This run uses the IHP SG13G2 PDK with a modified .lib file. The gates' delay, capacitance and power values were changed, so the results differ from those of the original IHP SG13G2. The other PDK files (.lef, .gds, wire RC) are unchanged.

`config.mk`:
```
export PLATFORM = ihp-sg13g2
export DESIGN_NAME = washer_actuator_ctrl
export DESIGN_NICKNAME = d
export VERILOG_FILES = /design/src/rtl/washer_pkg.sv /design/src/rtl/washer_speed_ramp.sv /design/src/rtl/washer_actuator_ctrl.sv
export SDC_FILE = /design/constraint.sdc
export NUM_CORES = 1
export LEC_CHECK = 0
export CAP_MARGIN = 20
export CORE_MARGIN = 35
export CORE_UTILIZATION = 51
export CTS_CLUSTER_SIZE = 8
export DETAILED_ROUTE_END_ITERATION = 10
export DONT_BUFFER_PORTS = 1
export GPL_TIMING_DRIVEN = 0
export LIB_FILES = /design/modified/sg13g2_stdcell_typ_1p20V_25C.lib
export PLACE_DENSITY_LB_ADDON = 0.2
export SLEW_MARGIN = 40
export SYNTH_ARGS = -nofsm -noshare
export SYNTH_HDL_FRONTEND = slang
export SYNTH_HIERARCHICAL = 1
export SYNTH_SLANG_ARGS = --single-unit
```
`constraint.sdc`:
```
create_clock -name clk -period 9.7 [get_ports clk]
set_input_delay 0 -clock clk [delete_from_list [all_inputs] [get_ports clk]]
set_output_delay 0 -clock clk [all_outputs]
set_load 0.02 [all_outputs]
```
`src/rtl/washer_pkg.sv`:
```
// washer_pkg: shared definitions for the washer actuator stage.
//   - phase encoding (common with the upstream sequencer)
//   - actuator state enum
//   - speed / timer widths and small helper functions
package washer_pkg;

   localparam int SPEED_W = 8;
   localparam int TMR_W   = 12;

   localparam logic [2:0] PH_IDLE  = 3'd0;
   localparam logic [2:0] PH_FILL  = 3'd1;
   localparam logic [2:0] PH_WASH  = 3'd2;
   localparam logic [2:0] PH_RINSE = 3'd3;
   localparam logic [2:0] PH_DRAIN = 3'd4;
   localparam logic [2:0] PH_SPIN  = 3'd5;
   localparam logic [2:0] PH_OVER  = 3'd6;

   typedef enum logic [3:0] {
      ST_IDLE,
      ST_FILL,
      ST_FILL_HOLD,
      ST_AGI_FWD,
      ST_AGI_PAUSE,
      ST_AGI_REV,
      ST_DRAIN,
      ST_SPIN,
      ST_COAST,
      ST_FAULT
   } act_state_t;

   // State a phase code asks for when entered from rest; 7 falls into idle.
   function automatic act_state_t phase_state(input logic [2:0] ph);
      case (ph)
         PH_FILL:           return ST_FILL;
         PH_WASH, PH_RINSE: return ST_AGI_FWD;
         PH_DRAIN:          return ST_DRAIN;
         PH_SPIN:           return ST_SPIN;
         PH_IDLE, PH_OVER:  return ST_IDLE;
         default:           return ST_IDLE;
      endcase
   endfunction

   function automatic logic [TMR_W-1:0] tmr_inc(input logic [TMR_W-1:0] t);
      return (&t) ? t : t + 1'b1;
   endfunction

endpackage

```
`src/rtl/washer_speed_ramp.sv`:
```
// washer_speed_ramp: registered motor speed that moves toward a target by at
// most one step per enabled cycle, landing exactly on the target (no overshoot,
// no wrap). A step of full scale makes the speed jump straight to the target.
// Ports:
//   clk, rst      clock, synchronous active-high reset (speed -> 0)
//   i_en          update enable
//   i_target      speed to approach
//   i_step        maximum change per cycle
//   o_speed       registered speed
module washer_speed_ramp
   import washer_pkg::*;
(
   input  logic               clk,
   input  logic               rst,
   input  logic               i_en,
   input  logic [SPEED_W-1:0] i_target,
   input  logic [SPEED_W-1:0] i_step,
   output logic [SPEED_W-1:0] o_speed
);

   logic [SPEED_W-1:0] r_speed;
   logic [SPEED_W-1:0] w_speed_nxt;
   logic [SPEED_W-1:0] w_gap;

   // The gap compare guarantees r_speed +/- i_step stays strictly inside
   // [0, 255], so neither direction can wrap.
   always_comb begin
      w_speed_nxt = r_speed;
      w_gap       = '0;
      if (r_speed < i_target) begin
         w_gap       = i_target - r_speed;
         w_speed_nxt = (w_gap > i_step) ? r_speed + i_step : i_target;
      end else if (r_speed > i_target) begin
         w_gap       = r_speed - i_target;
         w_speed_nxt = (w_gap > i_step) ? r_speed - i_step : i_target;
      end
   end

   always_ff @(posedge clk) begin
      if (rst)       r_speed <= '0;
      else if (i_en) r_speed <= w_speed_nxt;
   end

   assign o_speed = r_speed;

endmodule

```
`src/rtl/washer_actuator_ctrl.sv`:
```
// washer_actuator_ctrl: turns the sequencer's phase code into actuator drive
// (valve, pump, motor, door lock) with agitation reversal, spin ramping,
// sensor timeouts and a sticky door/timeout fault.
// Ports:
//   clk, rst              clock, synchronous active-high reset
//   i_phase[2:0]          sequencer phase code
//   i_done                sequencer cycle-complete flag
//   i_water_full/empty    level sensors
//   i_door_closed         door switch
//   o_inlet_valve, o_drain_pump, o_motor_en, o_motor_dir,
//   o_motor_speed[7:0], o_door_lock, o_fault   registered actuator outputs
// Build option: WASHER_SPIN_RAMP_EN selects ramped spin-up/coast-down;
// without it the motor speed jumps directly between 0 and the spin speed.
//
// state        | meaning
// -------------+---------------------------------------------------
// ST_IDLE      | everything off, door unlocked
// ST_FILL      | inlet valve open, fill timer running
// ST_FILL_HOLD | water full, valve closed, waiting for next phase
// ST_AGI_FWD   | agitation, motor forward at wash speed
// ST_AGI_PAUSE | agitation rest between direction changes
// ST_AGI_REV   | agitation, motor reverse at wash speed
// ST_DRAIN     | pump on, drain timer runs until water empty
// ST_SPIN      | pump on, motor ramps to spin speed
// ST_COAST     | motor off, speed decays, door held until unlock delay
// ST_FAULT     | sticky fault, everything off, lock released after delay
module washer_actuator_ctrl
   import washer_pkg::*;
#(
   parameter logic [TMR_W-1:0]   AGITATE_ON    = 12'd8,
   parameter logic [TMR_W-1:0]   AGITATE_PAUSE = 12'd3,
   parameter logic [SPEED_W-1:0] WASH_SPEED    = 8'd60,
   parameter logic [SPEED_W-1:0] SPIN_SPEED    = 8'd250,
   parameter logic [SPEED_W-1:0] RAMP_STEP     = 8'd10,
   parameter logic [TMR_W-1:0]   FILL_TIMEOUT  = 12'd150,
   parameter logic [TMR_W-1:0]   DRAIN_TIMEOUT = 12'd300,
   parameter logic [3:0]         UNLOCK_DELAY  = 4'd5
)(
   input  logic               clk,
   input  logic               rst,
   input  logic [2:0]         i_phase,
   input  logic               i_done,
   input  logic               i_water_full,
   input  logic               i_water_empty,
   input  logic               i_door_closed,
   output logic               o_inlet_valve,
   output logic               o_drain_pump,
   output logic               o_motor_en,
   output logic               o_motor_dir,
   output logic [SPEED_W-1:0] o_motor_speed,
   output logic               o_door_lock,
   output logic               o_fault
);

`ifdef WASHER_SPIN_RAMP_EN
   localparam logic [SPEED_W-1:0] MOTOR_STEP = RAMP_STEP;
`else
   // A full-scale step makes the ramp land on its target in one update.
   localparam logic [SPEED_W-1:0] MOTOR_STEP = 8'hFF | RAMP_STEP;
`endif
   localparam logic [TMR_W-1:0] ULK_LIM = TMR_W'(UNLOCK_DELAY);

   act_state_t         r_state, w_state_nxt, w_ph_state;
   logic [TMR_W-1:0]   r_tmr, w_tmr_nxt, w_tmr_inc;
   logic               r_rev_nxt;
   logic               w_agi_ph, w_door_trip;
   logic [SPEED_W-1:0] w_speed, w_tgt, w_step;
   logic               w_valve, w_pump, w_en, w_dir, w_lock, w_fault;
   logic               r_valve, r_pump, r_en, r_dir, r_lock, r_fault;
   logic               w_unused;

   // The lock follows the coast/fault timer, never the sequencer's done flag.
   assign w_unused = i_done;

   always_ff @(posedge clk) begin
      if (rst) begin
         r_state   <= ST_IDLE;
         r_tmr     <= '0;
         r_rev_nxt <= 1'b0;
      end else begin
         r_state <= w_state_nxt;
         r_tmr   <= w_tmr_nxt;
         if (w_state_nxt == ST_AGI_FWD)      r_rev_nxt <= 1'b1;
         else if (w_state_nxt == ST_AGI_REV) r_rev_nxt <= 1'b0;
      end
   end

   always_comb begin
      w_tmr_inc   = tmr_inc(r_tmr);
      w_ph_state  = phase_state(i_phase);
      w_agi_ph    = (i_phase == PH_WASH) || (i_phase == PH_RINSE);
      w_door_trip = !i_door_closed && (r_state != ST_IDLE) &&
                    (r_state != ST_COAST) && (r_state != ST_FAULT);
      w_state_nxt = r_state;
      if (w_door_trip) begin
         w_state_nxt = ST_FAULT;
      end else begin
         case (r_state)
            ST_IDLE: w_state_nxt = w_ph_state;
            ST_FILL: begin
               if (!i_water_full && r_tmr >= FILL_TIMEOUT - 12'd1) w_state_nxt = ST_FAULT;
               else if (i_phase != PH_FILL)                         w_state_nxt = w_ph_state;
               else if (i_water_full)                               w_state_nxt = ST_FILL_HOLD;
            end
            ST_FILL_HOLD: if (i_phase != PH_FILL) w_state_nxt = w_ph_state;
            ST_AGI_FWD, ST_AGI_PAUSE, ST_AGI_REV: begin
               if (i_phase == PH_SPIN) w_state_nxt = ST_SPIN;
               else if (!w_agi_ph)     w_state_nxt = ST_COAST;
               else if (r_state == ST_AGI_PAUSE) begin
                  if (r_tmr >= AGITATE_PAUSE - 12'd1)
                     w_state_nxt = r_rev_nxt ? ST_AGI_REV : ST_AGI_FWD;
               end else if (r_tmr >= AGITATE_ON - 12'd1) begin
                  w_state_nxt = ST_AGI_PAUSE;
               end
            end
            ST_DRAIN: begin
               if (!i_water_empty && r_tmr >= DRAIN_TIMEOUT - 12'd1) w_state_nxt = ST_FAULT;
               else if (i_phase != PH_DRAIN)                          w_state_nxt = w_ph_state;
            end
            ST_SPIN: begin
               if (w_agi_ph)                 w_state_nxt = ST_AGI_FWD;
               else if (i_phase != PH_SPIN)  w_state_nxt = ST_COAST;
            end
            ST_COAST: if (w_speed == '0 && w_tmr_inc >= ULK_LIM) w_state_nxt = w_ph_state;
            ST_FAULT: w_state_nxt = ST_FAULT;
            default:  w_state_nxt = ST_IDLE;
         endcase
      end

      // One shared timer; it restarts on every state change. In coast and
      // fault it only counts once the motor has stopped.
      w_tmr_nxt = '0;
      if (w_state_nxt == r_state) begin
         case (r_state)
            ST_FILL, ST_AGI_FWD, ST_AGI_PAUSE, ST_AGI_REV: w_tmr_nxt = w_tmr_inc;
            ST_DRAIN:           w_tmr_nxt = i_water_empty ? r_tmr : w_tmr_inc;
            ST_COAST, ST_FAULT: w_tmr_nxt = (w_speed == '0) ? w_tmr_inc : '0;
            default:            w_tmr_nxt = '0;
         endcase
      end
   end

   // Outputs are decoded from the next state and registered, so they change
   // on the same edge as the state.
   always_comb begin
      w_valve = 1'b0;
      w_pump  = 1'b0;
      w_en    = 1'b0;
      w_dir   = 1'b0;
      w_lock  = 1'b1;
      w_fault = 1'b0;
      w_tgt   = '0;
      w_step  = MOTOR_STEP;
      case (w_state_nxt)
         ST_IDLE:      w_lock  = 1'b0;
         ST_FILL:      w_valve = 1'b1;
         ST_AGI_FWD:   begin w_en = 1'b1; w_tgt = WASH_SPEED; w_step = 8'hFF; end
         ST_AGI_PAUSE: w_step  = 8'hFF;
         ST_AGI_REV:   begin w_en = 1'b1; w_dir = 1'b1; w_tgt = WASH_SPEED; w_step = 8'hFF; end
         ST_DRAIN:     w_pump  = 1'b1;
         ST_SPIN:      begin w_pump = 1'b1; w_en = 1'b1; w_tgt = SPIN_SPEED; end
         ST_FAULT:     begin w_fault = 1'b1; w_lock = (w_tmr_nxt < ULK_LIM); end
         default:      w_lock  = 1'b1;
      endcase
   end

   always_ff @(posedge clk) begin
      if (rst) begin
         {r_valve, r_pump, r_en, r_dir, r_lock, r_fault} <= '0;
      end else begin
         r_valve <= w_valve;
         r_pump  <= w_pump;
         r_en    <= w_en;
         r_dir   <= w_dir;
         r_lock  <= w_lock;
         r_fault <= w_fault;
      end
   end

   washer_speed_ramp u_ramp (
      .clk      (clk),
      .rst      (rst),
      .i_en     (w_state_nxt != ST_IDLE),
      .i_target (w_tgt),
      .i_step   (w_step),
      .o_speed  (w_speed)
   );

   assign o_inlet_valve = r_valve;
   assign o_drain_pump  = r_pump;
   assign o_motor_en    = r_en;
   assign o_motor_dir   = r_dir;
   assign o_motor_speed = w_speed;
   assign o_door_lock   = r_lock;
   assign o_fault       = r_fault;

endmodule

```
`ihp-sg13g2_excerpts/config.mk`:
```
# Some lines of ihp-sg13g2/config.mk
# The design's config.mk overrides what is set with ?=.
export DONT_USE_CELLS += \
sg13g2_lgcp_1 \
sg13g2_sighold \
sg13g2_slgcp_1 \
sg13g2_dfrbp_2
export IO_PLACER_V ?= Metal2
export IO_PLACER_H ?= Metal3
export MIN_ROUTING_LAYER    ?= Metal2
export MAX_ROUTING_LAYER    ?= Metal5
```
`ihp-sg13g2_excerpts/tech.lef`:
```
# Some lines of ihp-sg13g2/lef/sg13g2_tech.lef
LAYER Metal2
  TYPE ROUTING ;
  DIRECTION VERTICAL ;
  PITCH 0.48 ;
  WIDTH 0.20 ;
END Metal2
LAYER Metal3
  TYPE ROUTING ;
  DIRECTION HORIZONTAL ;
  PITCH 0.42 ;
  WIDTH 0.20 ;
END Metal3
LAYER Metal4
  TYPE ROUTING ;
  DIRECTION VERTICAL ;
  PITCH 0.48 ;
  WIDTH 0.20 ;
END Metal4
LAYER Metal5
  TYPE ROUTING ;
  DIRECTION HORIZONTAL ;
  PITCH 0.42 ;
  WIDTH 0.20 ;
END Metal5
# Some lines of ihp-sg13g2/lef/sg13g2_stdcell.lef
SITE CoreSite
  CLASS CORE ;
  SIZE 0.48 BY 3.78 ;
END CoreSite
```
`ihp-sg13g2_excerpts/setRC.tcl`:
```
# Some lines of ihp-sg13g2/setRC.tcl
# Resistance in kohm and capacitance in pF, per um of wire. Final timing uses extracted values instead.
set_layer_rc -layer Metal2 -resistance 2.53519E-03 -capacitance 1.69121E-04
set_layer_rc -layer Metal3 -resistance 1.54329E-03 -capacitance 1.82832E-04
set_layer_rc -layer Metal4 -resistance 6.31424E-04 -capacitance 1.66454E-04
set_layer_rc -layer Metal5 -resistance 6.84051E-04 -capacitance 8.57431E-05
set_wire_rc -signal -resistance 2.07259E-03 -capacitance 1.73072E-04
set_wire_rc -clock -resistance 2.48603E-03 -capacitance 1.44812E-04
```
`ihp-sg13g2_excerpts/modified/cells.lib`:
```
/* Modified .lib (not the original IHP SG13G2 values) */
/* An excerpt, not the whole library; the values are the modified ones that the flow read. It holds,
   for a selection of cell families, the type with the most total area after synthesis of run 1.
   Some cells of the worst setup path after synthesis of run 1 are included. Delay tables are given
   for some arcs of that path, cut to the rows and columns near its slews and loads. Of an arc's
   conditions, only those that set its delay on the path are kept. The other tables are samples, cut
   to their first index points. Other cells, attributes and tables are omitted. */
/* /design/modified/sg13g2_stdcell_typ_1p20V_25C.lib (modified) */
library (sg13g2_stdcell_typ_1p20V_25C) {
  delay_model : table_lookup;
  capacitive_load_unit (1,pf);
  leakage_power_unit : "1pW";
  time_unit : "1ns";
  voltage_unit : "1V";
  nom_voltage : 1.2;
  power_lut_template (POWER_7x7ds1) {
    variable_1 : input_transition_time;
    variable_2 : total_output_net_capacitance;
  }
  lu_table_template (TIMING_DELAY_7x7ds1) {
    variable_1 : input_net_transition;
    variable_2 : total_output_net_capacitance;
  }
  power_lut_template (passive_POWER_7x1ds1) {
    variable_1 : input_transition_time;
  }
  cell (sg13g2_a21oi_1) {
    area : 9.072;
    cell_leakage_power : 125.925;
    pin (Y) {
      direction : "output";
      function : "!((A1*A2)+B1)";
      internal_power () {
        related_pin : "B1";
        rise_power (POWER_7x7ds1) {
          index_1 ("0.0186, 0.0966, 0.174");
          index_2 ("0.001, 0.0234, 0.039");
          values ( \
            "0.00154335, 0.00185128, 0.00182287", \
            "0.00150244, 0.00168001, 0.00171306", \
            "0.00160842, 0.00162732, 0.00166827" \
          );
        }
      }
    }
    pin (A1) {
      direction : "input";
      capacitance : 0.00304406;
      rise_capacitance : 0.00301578;
      fall_capacitance : 0.00307234;
    }
    pin (A2) {
      direction : "input";
      capacitance : 0.00307998;
      rise_capacitance : 0.00312678;
      fall_capacitance : 0.00303319;
    }
    pin (B1) {
      direction : "input";
      capacitance : 0.00290707;
      rise_capacitance : 0.00297829;
      fall_capacitance : 0.00283587;
    }
  }
  cell (sg13g2_a21oi_2) {
    area : 14.5152;
    pin (Y) {
      direction : "output";
      function : "!((A1*A2)+B1)";
      timing () {
        related_pin : "B1";
        timing_sense : negative_unate;
        timing_type : combinational;
        when : "(A1 * !A2)";
        cell_fall (TIMING_DELAY_7x7ds1) {
          index_1 ("0.0186, 0.0966");
          index_2 ("0.001, 0.0468");
          values ( \
            "0.0354719, 0.13082", \
            "0.0698484, 0.212379" \
          );
        }
      }
    }
    pin (A1) {
      direction : "input";
      capacitance : 0.00587117;
      rise_capacitance : 0.00581569;
      fall_capacitance : 0.00592664;
    }
    pin (A2) {
      direction : "input";
      capacitance : 0.00614108;
      rise_capacitance : 0.00623307;
      fall_capacitance : 0.00604909;
    }
    pin (B1) {
      direction : "input";
      capacitance : 0.00569651;
      rise_capacitance : 0.00583947;
      fall_capacitance : 0.00555355;
    }
  }
  cell (sg13g2_and2_1) {
    area : 9.072;
    cell_leakage_power : 203.663;
    pin (X) {
      direction : "output";
      function : "(A*B)";
      timing () {
        related_pin : "B";
        timing_sense : positive_unate;
        timing_type : combinational;
        cell_rise (TIMING_DELAY_7x7ds1) {
          index_1 ("0.0966, 0.174");
          index_2 ("0.001, 0.0234");
          values ( \
            "0.118067, 0.19884", \
            "0.142518, 0.22468" \
          );
        }
      }
    }
    pin (A) {
      direction : "input";
      capacitance : 0.00264426;
      rise_capacitance : 0.00264614;
      fall_capacitance : 0.00264237;
    }
    pin (B) {
      direction : "input";
      capacitance : 0.00263756;
      rise_capacitance : 0.00269308;
      fall_capacitance : 0.00258205;
    }
  }
  cell (sg13g2_buf_4) {
    area : 14.5152;
    pin (X) {
      direction : "output";
      function : "A";
      timing () {
        related_pin : "A";
        timing_sense : positive_unate;
        timing_type : combinational;
        cell_rise (TIMING_DELAY_7x7ds1) {
          index_1 ("0.0186, 0.0966, 0.174");
          index_2 ("0.001, 0.0936");
          values ( \
            "0.134639, 0.278297", \
            "0.213868, 0.359773", \
            "0.269931, 0.420535" \
          );
        }
      }
    }
    pin (A) {
      direction : "input";
      capacitance : 0.00307278;
      rise_capacitance : 0.00320314;
      fall_capacitance : 0.00294244;
    }
  }
  cell (sg13g2_buf_8) {
    area : 23.5872;
    cell_leakage_power : 1163.72;
    pin (X) {
      direction : "output";
      function : "A";
    }
    pin (A) {
      direction : "input";
      capacitance : 0.0071096;
      rise_capacitance : 0.00722835;
      fall_capacitance : 0.00699086;
    }
  }
  cell (sg13g2_dfrbpq_1) {
    area : 48.9888;
    cell_leakage_power : 622.83;
    pin (Q) {
      direction : "output";
      function : "IQ";
      timing () {
        related_pin : "CLK";
        timing_sense : non_unate;
        timing_type : rising_edge;
        cell_fall (TIMING_DELAY_7x7ds1) {
          index_1 ("0.0186, 0.0966, 0.174");
          index_2 ("0.001, 0.0234");
          values ( \
            "0.246856, 0.334589", \
            "0.30703, 0.394965", \
            "0.347483, 0.435371" \
          );
        }
      }
    }
    pin (CLK) {
      direction : "input";
      capacitance : 0.00252041;
      rise_capacitance : 0.00270211;
      fall_capacitance : 0.00230842;
      internal_power () {
        rise_power (passive_POWER_7x1ds1) {
          index_1 ("0.0186, 0.0966, 0.174");
          values ( \
            "0.0110468, 0.0106605, 0.0106869" \
          );
        }
      }
    }
    pin (D) {
      direction : "input";
      capacitance : 0.00129185;
      rise_capacitance : 0.00128267;
      fall_capacitance : 0.00130105;
    }
    pin (RESET_B) {
      direction : "input";
      capacitance : 0.00462886;
      rise_capacitance : 0.0046379;
      fall_capacitance : 0.00462133;
    }
    ff (IQ,IQN) {
      clear : "RESET_B'";
      clocked_on : "CLK";
      next_state : "D";
    }
  }
  cell (sg13g2_inv_1) {
    area : 5.4432;
    cell_leakage_power : 100.805;
    pin (Y) {
      direction : "output";
      function : "!(A)";
      timing () {
        related_pin : "A";
        timing_sense : negative_unate;
        timing_type : combinational;
        cell_rise (TIMING_DELAY_7x7ds1) {
          index_1 ("0.0186, 0.0966");
          index_2 ("0.001, 0.0234");
          values ( \
            "0.0337261, 0.139231", \
            "0.0653268, 0.208902" \
          );
        }
      }
    }
    pin (A) {
      direction : "input";
      capacitance : 0.00301082;
      rise_capacitance : 0.00306516;
      fall_capacitance : 0.0029565;
    }
  }
  cell (sg13g2_mux2_1) {
    area : 18.144;
    cell_leakage_power : 270.973;
    pin (X) {
      direction : "output";
      function : "(!S*A0)+(S*A1)";
      timing () {
        related_pin : "S";
        timing_sense : negative_unate;
        timing_type : combinational;
        when : "(A0 * !A1)";
        cell_rise (TIMING_DELAY_7x7ds1) {
          index_1 ("0.0966, 0.174");
          index_2 ("0.001, 0.0234");
          values ( \
            "0.279862, 0.410233", \
            "0.318797, 0.449119" \
          );
        }
      }
    }
    pin (A0) {
      direction : "input";
      capacitance : 0.00250249;
      rise_capacitance : 0.00254071;
      fall_capacitance : 0.00246427;
    }
    pin (A1) {
      direction : "input";
      capacitance : 0.00259615;
      rise_capacitance : 0.00263421;
      fall_capacitance : 0.00255809;
    }
    pin (S) {
      direction : "input";
      capacitance : 0.00454528;
      rise_capacitance : 0.00458693;
      fall_capacitance : 0.00450363;
    }
  }
  cell (sg13g2_nand2_1) {
    area : 7.2576;
    cell_leakage_power : 173.866;
    pin (Y) {
      direction : "output";
      function : "!(A*B)";
    }
    pin (A) {
      direction : "input";
      capacitance : 0.00227988;
      rise_capacitance : 0.00231284;
      fall_capacitance : 0.00224693;
    }
    pin (B) {
      direction : "input";
      capacitance : 0.00235271;
      rise_capacitance : 0.00244586;
      fall_capacitance : 0.00225956;
    }
  }
  cell (sg13g2_nand2_2) {
    area : 10.8864;
    pin (Y) {
      direction : "output";
      function : "!(A*B)";
      timing () {
        related_pin : "B";
        timing_sense : negative_unate;
        timing_type : combinational;
        cell_fall (TIMING_DELAY_7x7ds1) {
          index_1 ("0.3294, 0.6408");
          index_2 ("0.001, 0.0468");
          values ( \
            "0.0944327, 0.273781", \
            "0.117881, 0.361238" \
          );
        }
      }
    }
    pin (A) {
      direction : "input";
      capacitance : 0.00441738;
      rise_capacitance : 0.00449053;
      fall_capacitance : 0.00434423;
    }
    pin (B) {
      direction : "input";
      capacitance : 0.00451337;
      rise_capacitance : 0.00470232;
      fall_capacitance : 0.00432442;
    }
  }
  cell (sg13g2_nor2_1) {
    area : 7.2576;
    cell_leakage_power : 140.141;
    pin (Y) {
      direction : "output";
      function : "!(A+B)";
      timing () {
        related_pin : "B";
        timing_sense : negative_unate;
        timing_type : combinational;
        cell_rise (TIMING_DELAY_7x7ds1) {
          index_1 ("0.0186, 0.0966, 0.174");
          index_2 ("0.001, 0.0234, 0.039");
          values ( \
            "0.0457224, 0.21657, 0.33279", \
            "0.0752306, 0.262113, 0.378461", \
            "0.0911697, 0.305019, 0.423028" \
          );
        }
      }
    }
    pin (A) {
      direction : "input";
      capacitance : 0.0022501;
      rise_capacitance : 0.00222901;
      fall_capacitance : 0.00227119;
    }
    pin (B) {
      direction : "input";
      capacitance : 0.0021601;
      rise_capacitance : 0.00221465;
      fall_capacitance : 0.00210555;
    }
  }
  cell (sg13g2_o21ai_1) {
    area : 9.072;
    cell_leakage_power : 252.014;
    pin (Y) {
      direction : "output";
      function : "!((A1+A2)*B1)";
      timing () {
        related_pin : "B1";
        timing_sense : negative_unate;
        timing_type : combinational;
        when : "(!A1 * A2)";
        cell_fall (TIMING_DELAY_7x7ds1) {
          index_1 ("0.0186, 0.0966");
          index_2 ("0.001, 0.0234");
          values ( \
            "0.0403029, 0.165556", \
            "0.0677407, 0.217675" \
          );
        }
      }
      internal_power () {
        related_pin : "B1";
        rise_power (POWER_7x7ds1) {
          index_1 ("0.0186, 0.0966");
          index_2 ("0.001, 0.0234");
          values ( \
            "0.00144996, 0.00188966", \
            "0.00131865, 0.00168758" \
          );
        }
      }
    }
    pin (A1) {
      direction : "input";
      capacitance : 0.0030344;
      rise_capacitance : 0.00311776;
      fall_capacitance : 0.00295103;
    }
    pin (A2) {
      direction : "input";
      capacitance : 0.00300654;
      rise_capacitance : 0.00317479;
      fall_capacitance : 0.00283829;
    }
    pin (B1) {
      direction : "input";
      capacitance : 0.00288867;
      rise_capacitance : 0.00296966;
      fall_capacitance : 0.00280768;
    }
  }
  cell (sg13g2_or2_1) {
    area : 9.072;
    cell_leakage_power : 221.747;
    pin (X) {
      direction : "output";
      function : "(A+B)";
      timing () {
        related_pin : "A";
        timing_sense : positive_unate;
        timing_type : combinational;
        cell_fall (TIMING_DELAY_7x7ds1) {
          index_1 ("0.0186, 0.0966, 0.174");
          index_2 ("0.001, 0.0234, 0.039");
          values ( \
            "0.098292, 0.166819, 0.205008", \
            "0.129413, 0.198811, 0.237035", \
            "0.151151, 0.222333, 0.26085" \
          );
        }
      }
    }
    pin (A) {
      direction : "input";
      capacitance : 0.00182687;
      rise_capacitance : 0.00181988;
      fall_capacitance : 0.00183386;
    }
    pin (B) {
      direction : "input";
      capacitance : 0.00169987;
      rise_capacitance : 0.00173823;
      fall_capacitance : 0.0016615;
    }
  }
  cell (sg13g2_tiehi) {
    area : 7.2576;
    cell_leakage_power : 110.326;
    pin (L_HI) {
      direction : "output";
      function : "1";
    }
  }
  cell (sg13g2_xnor2_1) {
    area : 14.5152;
    cell_leakage_power : 356.424;
    pin (Y) {
      direction : "output";
      function : "!(A^B)";
      timing () {
        related_pin : "A";
        timing_sense : non_unate;
        timing_type : combinational;
        cell_rise (TIMING_DELAY_7x7ds1) {
          index_1 ("0.0186, 0.0966, 0.174");
          index_2 ("0.001, 0.0234, 0.039");
          values ( \
            "0.0766985, 0.262845, 0.389649", \
            "0.115532, 0.308202, 0.435519", \
            "0.139657, 0.347377, 0.475795" \
          );
        }
      }
    }
    pin (A) {
      direction : "input";
      capacitance : 0.00573423;
      rise_capacitance : 0.00576808;
      fall_capacitance : 0.00570037;
    }
    pin (B) {
      direction : "input";
      capacitance : 0.00519008;
      rise_capacitance : 0.0052118;
      fall_capacitance : 0.00516835;
    }
  }
}
```
(results with the modified .lib)
Cells and area after synthesis of run 1, for the excerpt's cell types
{"cell_type": "dfrbpq_1", "n": 31, "area_um2": 1518.7}
{"cell_type": "o21ai_1", "n": 65, "area_um2": 589.7}
{"cell_type": "a21oi_1", "n": 58, "area_um2": 526.2}
{"cell_type": "nor2_1", "n": 61, "area_um2": 442.7}
{"cell_type": "nand2_1", "n": 55, "area_um2": 399.2}
{"cell_type": "xnor2_1", "n": 21, "area_um2": 304.8}
{"cell_type": "buf_8", "n": 11, "area_um2": 259.5}
{"cell_type": "mux2_1", "n": 14, "area_um2": 254.0}
{"cell_type": "and2_1", "n": 17, "area_um2": 154.2}
{"cell_type": "inv_1", "n": 27, "area_um2": 147.0}
{"cell_type": "or2_1", "n": 10, "area_um2": 90.7}
{"cell_type": "a21oi_2", "n": 5, "area_um2": 72.6}
{"cell_type": "buf_4", "n": 3, "area_um2": 43.5}
{"cell_type": "nand2_2", "n": 3, "area_um2": 32.7}
{"cell_type": "tiehi", "n": 2, "area_um2": 14.5}
{"cell_type": "types not in the excerpt (22)", "n": 299, "area_um2": 3167.6}
{"cell_type": "total", "n": 682, "area_um2": 8017.5}

Slew, load and delay along the worst setup path after synthesis of run 1
OpenSTA, ideal clock, no wires.
{"block": "synth_launch", "kind": "register to register", "launch_clk_at_ns": 0.0000}
{"cell_type": "dfrbpq_1", "arc": "CLK->Q", "edges": "rise->fall", "in_slew_ns": 0.0000, "output_load_pF": 0.0070, "arc_delay_ns": 0.2560}
{"cell_type": "buf_8", "arc": "A->X", "edges": "fall->fall", "in_slew_ns": 0.0507, "output_load_pF": 0.0223, "arc_delay_ns": 0.1632}
{"cell_type": "or2_1", "arc": "A->X", "edges": "fall->fall", "in_slew_ns": 0.0475, "output_load_pF": 0.0030, "arc_delay_ns": 0.1159}
{"cell_type": "a221oi_1", "arc": "B2->Y", "edges": "fall->rise", "in_slew_ns": 0.0302, "output_load_pF": 0.0080, "arc_delay_ns": 0.3088}
{"cell_type": "o21ai_1", "arc": "A1->Y", "edges": "rise->fall", "in_slew_ns": 0.2992, "output_load_pF": 0.0090, "arc_delay_ns": 0.2063}
{"cell_type": "a221oi_1", "arc": "B2->Y", "edges": "fall->rise", "in_slew_ns": 0.1377, "output_load_pF": 0.0122, "arc_delay_ns": 0.4417}
{"cell_type": "nand2_2", "arc": "B->Y", "edges": "rise->fall", "in_slew_ns": 0.3966, "output_load_pF": 0.0095, "arc_delay_ns": 0.1352}
{"cell_type": "a21oi_2", "arc": "B1->Y", "edges": "fall->rise", "in_slew_ns": 0.0908, "output_load_pF": 0.0164, "arc_delay_ns": 0.2000}
{"cell_type": "nand2b_1", "arc": "B->Y", "edges": "rise->fall", "in_slew_ns": 0.1839, "output_load_pF": 0.0042, "arc_delay_ns": 0.1022}
{"cell_type": "nor2_1", "arc": "B->Y", "edges": "fall->rise", "in_slew_ns": 0.0620, "output_load_pF": 0.0289, "arc_delay_ns": 0.2829}
{"cell_type": "nor2b_1", "arc": "B_N->Y", "edges": "rise->rise", "in_slew_ns": 0.3254, "output_load_pF": 0.0032, "arc_delay_ns": 0.2192}
{"cell_type": "buf_4", "arc": "A->X", "edges": "rise->rise", "in_slew_ns": 0.0687, "output_load_pF": 0.0194, "arc_delay_ns": 0.2144}
{"cell_type": "a21oi_2", "arc": "B1->Y", "edges": "rise->fall", "in_slew_ns": 0.0732, "output_load_pF": 0.0197, "arc_delay_ns": 0.1118}
{"cell_type": "a221oi_1", "arc": "A2->Y", "edges": "fall->rise", "in_slew_ns": 0.1395, "output_load_pF": 0.0124, "arc_delay_ns": 0.4665}
{"cell_type": "a21o_2", "arc": "A2->X", "edges": "rise->rise", "in_slew_ns": 0.3976, "output_load_pF": 0.0118, "arc_delay_ns": 0.3908}
{"cell_type": "a21oi_2", "arc": "A2->Y", "edges": "rise->fall", "in_slew_ns": 0.0889, "output_load_pF": 0.0115, "arc_delay_ns": 0.1594}
{"cell_type": "a21oi_2", "arc": "B1->Y", "edges": "fall->rise", "in_slew_ns": 0.1043, "output_load_pF": 0.0122, "arc_delay_ns": 0.1840}
{"cell_type": "a21oi_2", "arc": "A2->Y", "edges": "rise->fall", "in_slew_ns": 0.1560, "output_load_pF": 0.0080, "arc_delay_ns": 0.1777}
{"cell_type": "o21ai_1", "arc": "B1->Y", "edges": "fall->rise", "in_slew_ns": 0.1029, "output_load_pF": 0.0082, "arc_delay_ns": 0.1095}
{"cell_type": "and2_1", "arc": "B->X", "edges": "rise->rise", "in_slew_ns": 0.1681, "output_load_pF": 0.0022, "arc_delay_ns": 0.1451}
{"cell_type": "buf_2", "arc": "A->X", "edges": "rise->rise", "in_slew_ns": 0.0315, "output_load_pF": 0.0197, "arc_delay_ns": 0.1728}
{"cell_type": "a22oi_1", "arc": "A2->Y", "edges": "rise->fall", "in_slew_ns": 0.0981, "output_load_pF": 0.0075, "arc_delay_ns": 0.1922}
{"cell_type": "mux2_1", "arc": "S->X", "edges": "fall->rise", "in_slew_ns": 0.1341, "output_load_pF": 0.0030, "arc_delay_ns": 0.3102}
{"cell_type": "o21ai_1", "arc": "B1->Y", "edges": "rise->fall", "in_slew_ns": 0.0617, "output_load_pF": 0.0013, "arc_delay_ns": 0.0573}
{"block": "synth_path_end", "arrival_ns": 5.1232, "required_time_ns": 9.4933, "path_slack_ns": 4.3701}

(results with the modified .lib)
==> flow_metrics.py, run 1 <==
metrics = {
    "outcome": {
        "run_status": "finished clean",
    },
    "final_layout": {
        "areaGrowthSynthToFinish_pct": 9.165,
        "num_antenna_cells": 0,
        "final_net_count": 782,
        "layout-drive-gt1-share": 0.08161,
        "final_cell_area_um2": 8753,
    },
    "detailed_routing": {
        "metal2_length_mm": 9.719,
        "final_antenna_net_count": 0,
        "routed-wl-metal3_mm": 6.887,
        "metal4_wirelength_mm": 1.605,
        "avgViaCountPerCell": 6.710,
        "drt_first_pass_iters": 5,
        "remaining_drc_errors": 0,
        "detail_route.wirelength_mm": 18.23,
        "routed-via-count": 5180,
        "drt_first_iter_violations": 387,
        "routed_wire_length_per_instance_um": 23.62,
    },
    "clocking": {
        "clock_tree.buffer_depth": 2,
        "tritoncts": "built",
        "clk_transition_reported_paths_ns": 0.07,
        "cts_root_buffer": "buf_4",
        "cts_setup_buffers": 0,
        "clock_latency_ns": 0.45,
        "cts.sink_count": 31,
        "cts_htree_levels": 3,
        "cts_made_buffers": 9,
    },
    "global_route": {
        "grt.total_usage": 0.06173,
        "grt_start_max_net_pins": 11,
        "antenna_found_initial": 0,
        "global_route.overflow_total": 0,
        "first_global_vias": 4675,
        "grt_pass1_wl_mm": 29.29,
    },
    "min_path": {
        "worst_hold_path_type": "in2reg",
    },
    "critical_path": {
        "timing.critical_path.required_ns": 9.85,
        "critical_path_class": "reg2reg",
        "cp-start-kind": "flip-flop",
        "crit_path_end_kind": "flip-flop",
        "max_fanout_on_critical_path": 8,
        "cp.arrival_ns": 7.73,
    },
    "floorplan": {
        "num_tapcells": 0,
        "pin_count": 23,
        "floorplan.die.width_um": 195.4,
        "effective_utilization_at_floorplan": 0.5291,
        "core_region_area_um2": 15150,
        "core.rowCount": 32,
        "die_height_um": 195.4,
        "die-area_um2": 38180,
    },
    "power_and_ir_drop": {
        "pwr-share-comb": 0.665,
        "seqPwrFrac": 0.252,
        "total_leakage_power_nw": 792.7,
        "switching_share": 0.4331,
        "pwr-share-clk": 0.083,
        "power_density_nw_per_um2": 100.4,
        "power.internal_mw": 0.4971,
        "switching_power_total_mw": 0.3805,
        "vdd_ir_drop_max_v": 0.001437,
    },
    "run": {
        "max_cap_viol_count": 0,
    },
    "timing": {
        "setup_tns_final_ns": 0,
        "maxSlewHeadroom": 0.7544,
        "worst_clock_skew_ns": 0.006993,
        "finalWorstPathRequiredPeriod_ns": 7.575,
        "max_transition_viols_final": 0,
        "clock.fmax_ghz": 0.1320,
        "drv_fanout": 0,
        "final_hold_fails": 0,
        "transition_time_at_the_pin_with_the_least_slew_margin_ns": 0.6159,
        "final_min_period_over_clock_period": 0.7809,
        "setup-violations-final": 0,
        "rsz0062_at_grt": "false",
    },
    "yosys": {
        "synth.lib_cells_used.distinct": 37,
        "synthesis.instances": 682,
        "synth_area_leaders": "dfrbpq_1 (19%), o21ai_1 (7.4%), a21oi_1 (6.6%), nor2_1 (5.5%), nand2_1 (5.0%)",
        "synth-seq-area-share": 0.1894,
        "synthDominantCellAreaShare": 0.1894,
        "syn_avg_cell_area_um2": 11.76,
        "synth.ff_latch_count": 31,
        "yosysWarnings": 4,
        "synth.largest_area_cell": "dfrbpq_1",
        "synth_ff_type": "dfrbpq_1",
        "syn-cell-area_um2": 8018,
    },
    "place": {
        "buffer_ports.inserted": 0,
        "dpl.hpwl_mm": 14.75,
        "gpl.final_weighted_congestion": 0.4824,
        "placed_cell_area_um2": 8584,
    },
}
cell usage after synthesis, types with 10 or more instances:
cell and n:
dfrbpq_1 31, nor2b_1 27, nand3_1 32, buf_2 26, xnor2_1 21, buf_8 11, and2_1 17, and3_1 10
buf_1 21, a21o_1 14, nand3b_1 11, inv_1 27, nor4_1 23, nor3_1 30, nand2_1 55, o21ai_1 65
a221oi_1 24, nand4_1 15, xor2_1 11, a21oi_1 58, nand2b_1 26, or2_1 10, mux2_1 14, nor2_1 61
kinds of logic (layout without fill, tap and decap cells):
| group | Yosys count | after routing | share of synthesized area |
|---|---|---|---|
| xor gates and xnor gates | 32 | 32 | 0.05793 |
| buffers and inverters | 88 | 135 | 0.1046 |
| other | 3 | 46 | 0.002716 |
| muxes | 14 | 14 | 0.03168 |
| AOI/OAI and AO/OA | 176 | 176 | 0.2283 |
| DFF | 31 | 31 | 0.1894 |
| and+or+nand+nor | 338 | 338 | 0.3854 |
path summary, 6_finish.rpt:
kind | endpoint | slack (ns) | from | depth (start not counted)
worst min register to register | r_rev_nxt | 0.60 | r_rev_nxt | 4
worst max register to register | u_ramp/o_speed[5] | 2.13 | r_state[0] | 27
worst min-delay path | r_rev_nxt | 0.06 | i_phase[1] | 5
worst max-delay path | u_ramp/o_speed[5] | 2.13 | r_state[0] | 27
critical path, cell delays in order, from the launching register on:
cell	delay, ns
dfrbpq_1	0.31
buf_1	0.18
buf_1	0.31
buf_1	0.29
buf_1	0.37
nor3_1	0.22
o21ai_1	0.13
a221oi_1	0.45
nand2_2	0.19
a21oi_2	0.28
nand2b_1	0.14
nor2_1	0.20
buf_1	0.44
nor2b_1	0.23
buf_4	0.26
a21oi_2	0.15
a221oi_1	0.64
a21o_2	0.48
a21oi_2	0.19
a21oi_2	0.23
a21oi_2	0.21
o21ai_1	0.14
nand2_1	0.23
buf_2	0.26
buf_1	0.30
nand2_1	0.10
mux2_1	0.21
a221oi_1	0.16
metal layers:
layer | global-route usage | share of wire
Metal5 | 0 | 0.0010
Metal4 | 0.002352 | 0.088
Metal3 | 0.08290 | 0.38
Metal2 | 0.1714 | 0.53
state kept, by name (all words and copies together) (netlist names):
signal / cells
r_rev_nxt: 1
o_motor_dir: 1
r_tmr: 12
o_motor_en: 1
o_drain_pump: 1
o_fault: 1
u_ramp/o_speed: 8
o_inlet_valve: 1
o_door_lock: 1
r_state: 4
power by group through the flow:
| stage | logic (mW) | clock network [mW] | registers (mW) |
|---|---|---|---|
| finish | 0.584 | 0.0725 | 0.222 |
| global route | 0.642 | 0.0801 | 0.224 |
| CTS | 0.552 | 0.0743 | 0.223 |
| detailed placement | 0.550 | 0 | 0.227 |
| global placement | 0.520 | 0 | 0.227 |
| floorplan | 0.440 | 0 | 0.220 |
placed cells by master (no fill, tap or decap), types with 2 or more instances in the layout:
cell type	netlist	final
xnor2_1	21	21
buf_4	3	12
buf_1	21	56
nor2b_1	27	27
a221oi_1	24	24
nor4_1	23	23
buf_2	26	26
and4_1	6	6
nand2_2	3	3
nand3_1	32	32
nand2b_1	26	26
a21o_1	14	14
dfrbpq_1	31	31
xor2_1	11	11
inv_1	27	28
a21oi_1	58	58
buf_8	11	11
nor2_1	61	61
or4_1	4	4
or2_1	10	10
nor3_1	30	30
a21oi_2	5	5
a22oi_1	8	8
mux2_1	14	14
o21ai_1	65	65
or3_1	4	4
nand2_1	55	55
a21o_2	2	2
or2_2	2	2
and3_1	10	10
dlygate4sd3_1	0	2
tiehi	2	45
nand3b_1	11	11
and2_1	17	17
nand4_1	15	15
area by class of cell:
class | instances | area, um^2
multi-input combinational | 560 | 5639
timing repair buffer | 37 | 286.7
inverter | 27 | 147.0
fill | 896 | 6401
tie | 46 | 333.8
sequential | 31 | 1519
buffer | 61 | 691.3
clock buffer | 9 | 130.6
clock inverter | 1 | 5.443
per-stage QoR:
step	worst slack, ns	std cells	power, mW	hold slack (ns)	util
final	2.125	772	0.8784	0.05829	0.5776
after global routing	1.425	772	0.9468	0.08165	0.5776
after CTS	2.180	772	0.8496	0.02290	0.5776
after detailed placement	2.228	760	0.7767	0.2836	0.5665
after global placement	3.057	725	0.7466	0.3356	0.5497
after floorplan	4.370	725	0.6591	0.3069	-
repair_timing:
| item | CTS | global route |
|---|---|---|
| endpoints found under the hold margin | 4 | 0 |
| gates resized for setup | 0 | 0 |
| hold buffers | 2 | 0 |
(Power assumes the default switching activity.)
==> inputs of run 2 (changes only) <==
clock period = 6.51 ns   (was 9.7 ns; I/O delays follow)
(results with the modified .lib)
==> flow_metrics.py, run 2 (synthesis gave the netlist of run 1 again) <==
metrics = {
    "final_layout": {
        "layout-drive-gt1-share": 0.1183,
        "largest_register": "r_tmr",
        "layout.cells.most_common_list": "buf_1 (81), o21ai_1 (65), nor2_1 (59), a21oi_1 (57), nand2_1 (54)",
        "areaGrowthSynthToFinish_pct": 16.20,
        "number_of_flip_flops_under_the_largest_register_name": 12,
        "layout.cells.most_common": "buf_1",
        "num_antenna_cells": 0,
        "area_of_the_multi_input_gates_um2": 5695,
        "final_net_count": 830,
        "sequential_cell_area_um2": 1519,
        "layoutNonFillerInstCount": 820,
        "layout.filler_cells": 865,
    },
    "global_route": {
        "grt_start_max_net_pins": 11,
        "first_global_vias": 4831,
        "antenna_found_initial": 0,
        "grt.total_usage": 0.06419,
        "global_route.overflow_total": 0,
        "grt_pass1_wl_mm": 30.38,
    },
    "power_and_ir_drop": {
        "total_leakage_power_nw": 745.0,
        "switching_power_total_mw": 0.5902,
        "vdd_ir_drop_max_v": 0.002226,
        "pwr-share-comb": 0.685,
        "pwr-share-clk": 0.078,
        "power_density_nw_per_um2": 149.9,
        "total_power_mw": 1.397,
        "power.internal_mw": 0.8056,
        "switching_share": 0.4226,
        "seqPwrFrac": 0.237,
    },
    "clocking": {
        "cts_root_buffer": "buf_4",
        "clock_latency_ns": 0.46,
        "cts_made_buffers": 9,
        "cts_htree_levels": 3,
        "clock_tree.buffer_depth": 2,
        "clk_transition_reported_paths_ns": 0.07,
        "tritoncts": "built",
        "cts.sink_count": 31,
    },
    "floorplan": {
        "effective_utilization_at_floorplan": 0.5291,
        "die-area_um2": 38180,
        "floorplan.die.width_um": 195.4,
        "core_region_area_um2": 15150,
        "pin_count": 23,
        "num_tapcells": 0,
        "die_height_um": 195.4,
        "core.rowCount": 32,
    },
    "timing": {
        "setup-violations-final": 0,
        "maxSlewHeadroom": 0.7881,
        "final_min_period_over_clock_period": 0.9418,
        "drv_fanout": 0,
        "worst_clock_skew_ns": 0.01155,
        "max_transition_viols_final": 0,
        "clock.fmax_ghz": 0.1631,
        "final_hold_fails": 0,
        "holdWs_ns": 0.09226,
        "worst_slack_ns": 0.3789,
        "finalWorstPathRequiredPeriod_ns": 6.131,
        "transition_time_at_the_pin_with_the_least_slew_margin_ns": 0.5312,
    },
    "place": {
        "dp_slack_ns": -0.9623,
        "buffer_ports.inserted": 0,
        "dpl.hpwl_mm": 14.75,
        "gpl.final_weighted_congestion": 0.4824,
        "place_inst": 760,
    },
    "min_path": {
        "worst_hold_path_type": "in2reg",
    },
    "critical_path": {
        "cp-start-kind": "flip-flop",
        "critical_path_class": "reg2reg",
        "timing.critical_path.required_ns": 6.66,
        "crit_path_end_kind": "flip-flop",
        "reg2reg_slack_ns": 0.38,
        "critical_path.max_stage_delay_ns": 0.41,
        "max_fanout_on_critical_path": 8,
        "critical-path-slowest-cell": "dfrbpq_1",
        "cp.arrival_ns": 6.29,
    },
    "detailed_routing": {
        "drt_first_pass_iters": 6,
        "remaining_drc_errors": 0,
        "metal2_length_mm": 10.19,
        "detail_route.wirelength_mm": 19.46,
        "routed-via-count": 5475,
        "routed_wire_length_per_instance_um": 23.74,
        "routed-wl-metal3_mm": 7.064,
        "metal4_wirelength_mm": 2.181,
        "final_antenna_net_count": 0,
        "avgViaCountPerCell": 6.677,
        "drt_first_iter_violations": 455,
    },
    "run": {
        "max_cap_viol_count": 0,
    },
    "outcome": {
        "run_status": "finished clean",
    },
}
run 2: per-stage QoR:
stage	util	TNS [ns]	cell area (um^2)
3_3_place_gp	0.5497	-0.3687	8330
6_report	0.6148	0	9317
3_5_place_dp	0.5665	-6.300	8584
4_1_cts	0.5975	0	9054
5_1_grt	0.6148	-0.1482	9317
2_1_floorplan	-	0	8330
run 2: cell type report:
class                           instances  share of cell area
Inverter                               27             0.01597
Tie cell                               46             0.03583
Buffer                                 59             0.07439
Multi-Input combinational cell        560              0.6113
Sequential cell                        31              0.1630
Clock buffer                            9             0.01402
Timing Repair Buffer                   87             0.08491
Clock inverter                          1           0.0005842
run 2: metal layers:
| metal | track usage | vias up | part of all wire |
|---|---|---|---|
| Metal1 | - | 2663 | - |
| Metal2 | 0.1783 | 2433 | 0.52 |
| Metal3 | 0.08433 | 367 | 0.36 |
| Metal4 | 0.004704 | 12 | 0.11 |
| Metal5 | 0 | - | 0.0015 |
run 2: worst paths after layout:
kind | startpoint | endpoint | depth (start not counted)
max | r_state[3] | u_ramp/o_speed[5] | 26
min | i_phase[1] | r_rev_nxt | 5
max reg2reg | r_state[3] | u_ramp/o_speed[5] | 26
min reg2reg | r_rev_nxt | r_rev_nxt | 4
run 2: timing repair:
item	in CTS	in global routing
endpoints found under the hold margin	4	0
resized for setup	16	33
hold buffers	2	0
setup buffers	33	23
pin swaps	8	14
gates cloned	0	0
setup endpoints to repair	8	22
run 2: power groups by stage:
| stage | combinational [mW] | clock, mW | sequential (mW) |
|---|---|---|---|
| global route | 1.05 | 0.120 | 0.334 |
| global placement | 0.775 | 0 | 0.338 |
| floorplan | 0.655 | 0 | 0.327 |
| CTS | 0.862 | 0.111 | 0.333 |
| finish | 0.957 | 0.109 | 0.331 |
| detailed placement | 0.819 | 0 | 0.339 |
run 2: worst max-delay path: cells and delay by family (launching register included):
family / cells / cell delay [ns]
compound gates: 10 / 2.29
buf+inv: 9 / 2.25
simple gates: 6 / 0.69
flops: 1 / 0.41
mux: 1 / 0.19
==> inputs of run 3 (changes only) <==
--- a/config.mk
+++ b/config.mk
@@ -7,4 +7,5 @@
 export LEC_CHECK = 0
 export CAP_MARGIN = 20
+export CORE_ASPECT_RATIO = 0.7
 export CORE_MARGIN = 35
 export CORE_UTILIZATION = 51
@@ -15,4 +16,5 @@
 export LIB_FILES = /design/modified/sg13g2_stdcell_typ_1p20V_25C.lib
 export PLACE_DENSITY_LB_ADDON = 0.2
+export SKIP_CTS_REPAIR_TIMING = 1
 export SLEW_MARGIN = 40
 export SYNTH_ARGS = -nofsm -noshare
==> constraint.sdc (replaced) <==
create_clock -name clk -period 6.51 [get_ports clk]
set_input_delay 0 -clock clk [delete_from_list [all_inputs] [get_ports clk]]
set_output_delay 0 -clock clk [all_outputs]
set_load 0.05 [all_outputs]
(results with the modified .lib)
==> flow_metrics.py, run 3 (synthesis gave the netlist of run 1 again) <==
metrics = {
    "global_route": {
        "grt.total_usage": 0.06817,
        "global_route.overflow_total": 0,
        "grt_start_max_net_pins": 11,
        "antenna_found_initial": 0,
        "first_global_vias": 4988,
        "grt_pass1_wl_mm": 31.47,
    },
    "power_and_ir_drop": {
        "switching_power_total_mw": 0.6565,
        "power.internal_mw": 0.8371,
        "total_leakage_power_nw": 788.5,
        "switching_share": 0.4393,
        "pwr-share-comb": 0.634,
        "vdd_ir_drop_max_v": 0.004128,
        "seqPwrFrac": 0.239,
        "power_density_nw_per_um2": 164.1,
        "pwr-share-clk": 0.127,
    },
    "critical_path": {
        "crit_path_end_kind": "flip-flop",
        "r2r_start": "r_tmr[4]",
        "timing.critical_path.required_ns": 6.55,
        "critical_path_class": "reg2reg",
        "critical_path.max_stage_delay_ns": 0.45,
        "cp-start-kind": "flip-flop",
        "worstSetupStartpoint": "r_tmr[4]",
        "max_fanout_on_critical_path": 8,
        "cp.arrival_ns": 6.32,
        "reg2reg_slack_ns": 0.22,
        "critical-path-slowest-cell": "a221oi_1",
    },
    "floorplan": {
        "effective_utilization_at_floorplan": 0.5246,
        "die_height_um": 174.9,
        "core_region_area_um2": 15280,
        "floorplan.die.width_um": 219.9,
        "pin_count": 23,
        "core.rowCount": 27,
        "num_tapcells": 0,
        "die-area_um2": 38450,
    },
    "timing": {
        "drv_fanout": 0,
        "worst_clock_skew_ns": 0.008439,
        "finalWorstPathRequiredPeriod_ns": 6.286,
        "clock.fmax_ghz": 0.1591,
        "worst_slack_ns": 0.2240,
        "max_transition_viols_final": 0,
        "final_hold_fails": 0,
        "final_min_period_over_clock_period": 0.9656,
        "rsz0062_at_grt": "true",
        "maxSlewHeadroom": 0.7681,
        "setup-violations-final": 0,
        "transition_time_at_the_pin_with_the_least_slew_margin_ns": 0.5814,
    },
    "final_layout": {
        "largest_register": "r_tmr",
        "layout-drive-gt1-share": 0.1188,
        "layout.filler_cells": 870,
        "number_of_flip_flops_under_the_largest_register_name": 12,
        "final_net_count": 801,
        "layout.cells.most_common_list": "o21ai_1 (65), nor2_1 (59), a21oi_1 (56), buf_1 (54), nand2_1 (54)",
        "layoutNonFillerInstCount": 791,
        "layout.cells.most_common": "o21ai_1",
        "areaGrowthSynthToFinish_pct": 13.56,
        "num_antenna_cells": 0,
    },
    "place": {
        "place_inst": 760,
        "dp_slack_ns": -1.222,
        "buffer_ports.inserted": 0,
        "dpl.hpwl_mm": 16.35,
        "gpl.final_weighted_congestion": 0.4945,
    },
    "clocking": {
        "cts_htree_levels": 3,
        "tritoncts": "built",
        "clock_tree.buffer_depth": 2,
        "cts_root_buffer": "buf_8",
        "clk_transition_reported_paths_ns": 0.05,
        "cts.sink_count": 31,
        "clock_latency_ns": 0.36,
        "cts_made_buffers": 9,
    },
    "detailed_routing": {
        "drt_first_iter_violations": 397,
        "final_antenna_net_count": 0,
        "drt_first_pass_iters": 5,
        "remaining_drc_errors": 0,
        "routed-via-count": 5359,
        "detail_route.wirelength_mm": 20.53,
        "routed_wire_length_per_instance_um": 25.95,
        "avgViaCountPerCell": 6.775,
    },
    "run": {
        "max_cap_viol_count": 0,
    },
    "outcome": {
        "run_status": "finished clean",
    },
    "min_path": {
        "hold_path.startpoint": "i_door_closed",
        "worst_hold_path_type": "in2reg",
    },
}
run 3: changes by cell type in the layout (fill, tap and decap cells not counted):
cell           before  now
buf_1              81   54
buf_4              20   11
buf_8              16   21
buf_2              36   39
nor3_1             27   30
nor3_2              4    1
a21oi_1            57   56
a21oi_2             6    7
dlygate4sd3_1       2    1
inv_1              27   28
inv_2               1    0
nor2b_1            25   24
nor2b_2             3    4
run 3: final cells by class:
class	instances	area, um^2	share of cell area
repair buffers	56	509.8	0.05600
clock inverters	1	5.443	0.0005978
tie cells	46	333.8	0.03667
flip-flops and latches	31	1519	0.1668
inverters	27	147.0	0.01614
plain buffers	61	694.9	0.07633
multi-input cells	560	5683	0.6242
clock buffers	9	212.3	0.02332
run 3: stage by stage:
| step | utilization | setup TNS (ns) | total power [mW] | hold slack [ns] | cell area (um^2) |
|---|---|---|---|---|---|
| floorplan | - | 0 | 1.006 | 0.3161 | 8330 |
| global placement | 0.5450 | -3.129 | 1.149 | 0.4097 | 8330 |
| detailed placement | 0.5616 | -7.785 | 1.200 | 0.3181 | 8584 |
| CTS | 0.5759 | -8.074 | 1.392 | -0.07849 | 8802 |
| global route | 0.5957 | -0.2136 | 1.583 | 0.05952 | 9105 |
| finish | 0.5957 | 0 | 1.494 | 0.02427 | 9105 |
run 3: path summary, 6_finish.rpt:
check                      endpoint  cells past startpoint
setup / recovery  u_ramp/o_speed[3]                     27
hold reg to reg           r_rev_nxt                      4
setup reg to reg  u_ramp/o_speed[3]                     27
hold / removal          o_door_lock                      4
run 3: routing by layer:
layer,wire length [um],vias up,GRT usage
Metal5,38,-,0
Metal4,1628,5,0.002337
Metal3,10400,306,0.1266
Metal2,8464,2443,0.1453
Metal1,-,2605,-
run 3: critical path, delay by kind of cell, from the launching register on:
| kind | cells | cell delay (ns) |
|---|---|---|
| flops | 1 | 0.29 |
| simple gates | 7 | 0.88 |
| mux | 1 | 0.23 |
| compound gates | 11 | 2.86 |
| buf+inv | 8 | 1.72 |
run 3: power by group through the flow:
stage	logic (mW)	clock network, mW	registers (mW)
finish	0.948	0.190	0.357
global route	1.02	0.200	0.362
CTS	0.842	0.192	0.359
detailed placement	0.837	0	0.363
global placement	0.787	0	0.362
floorplan	0.656	0	0.351
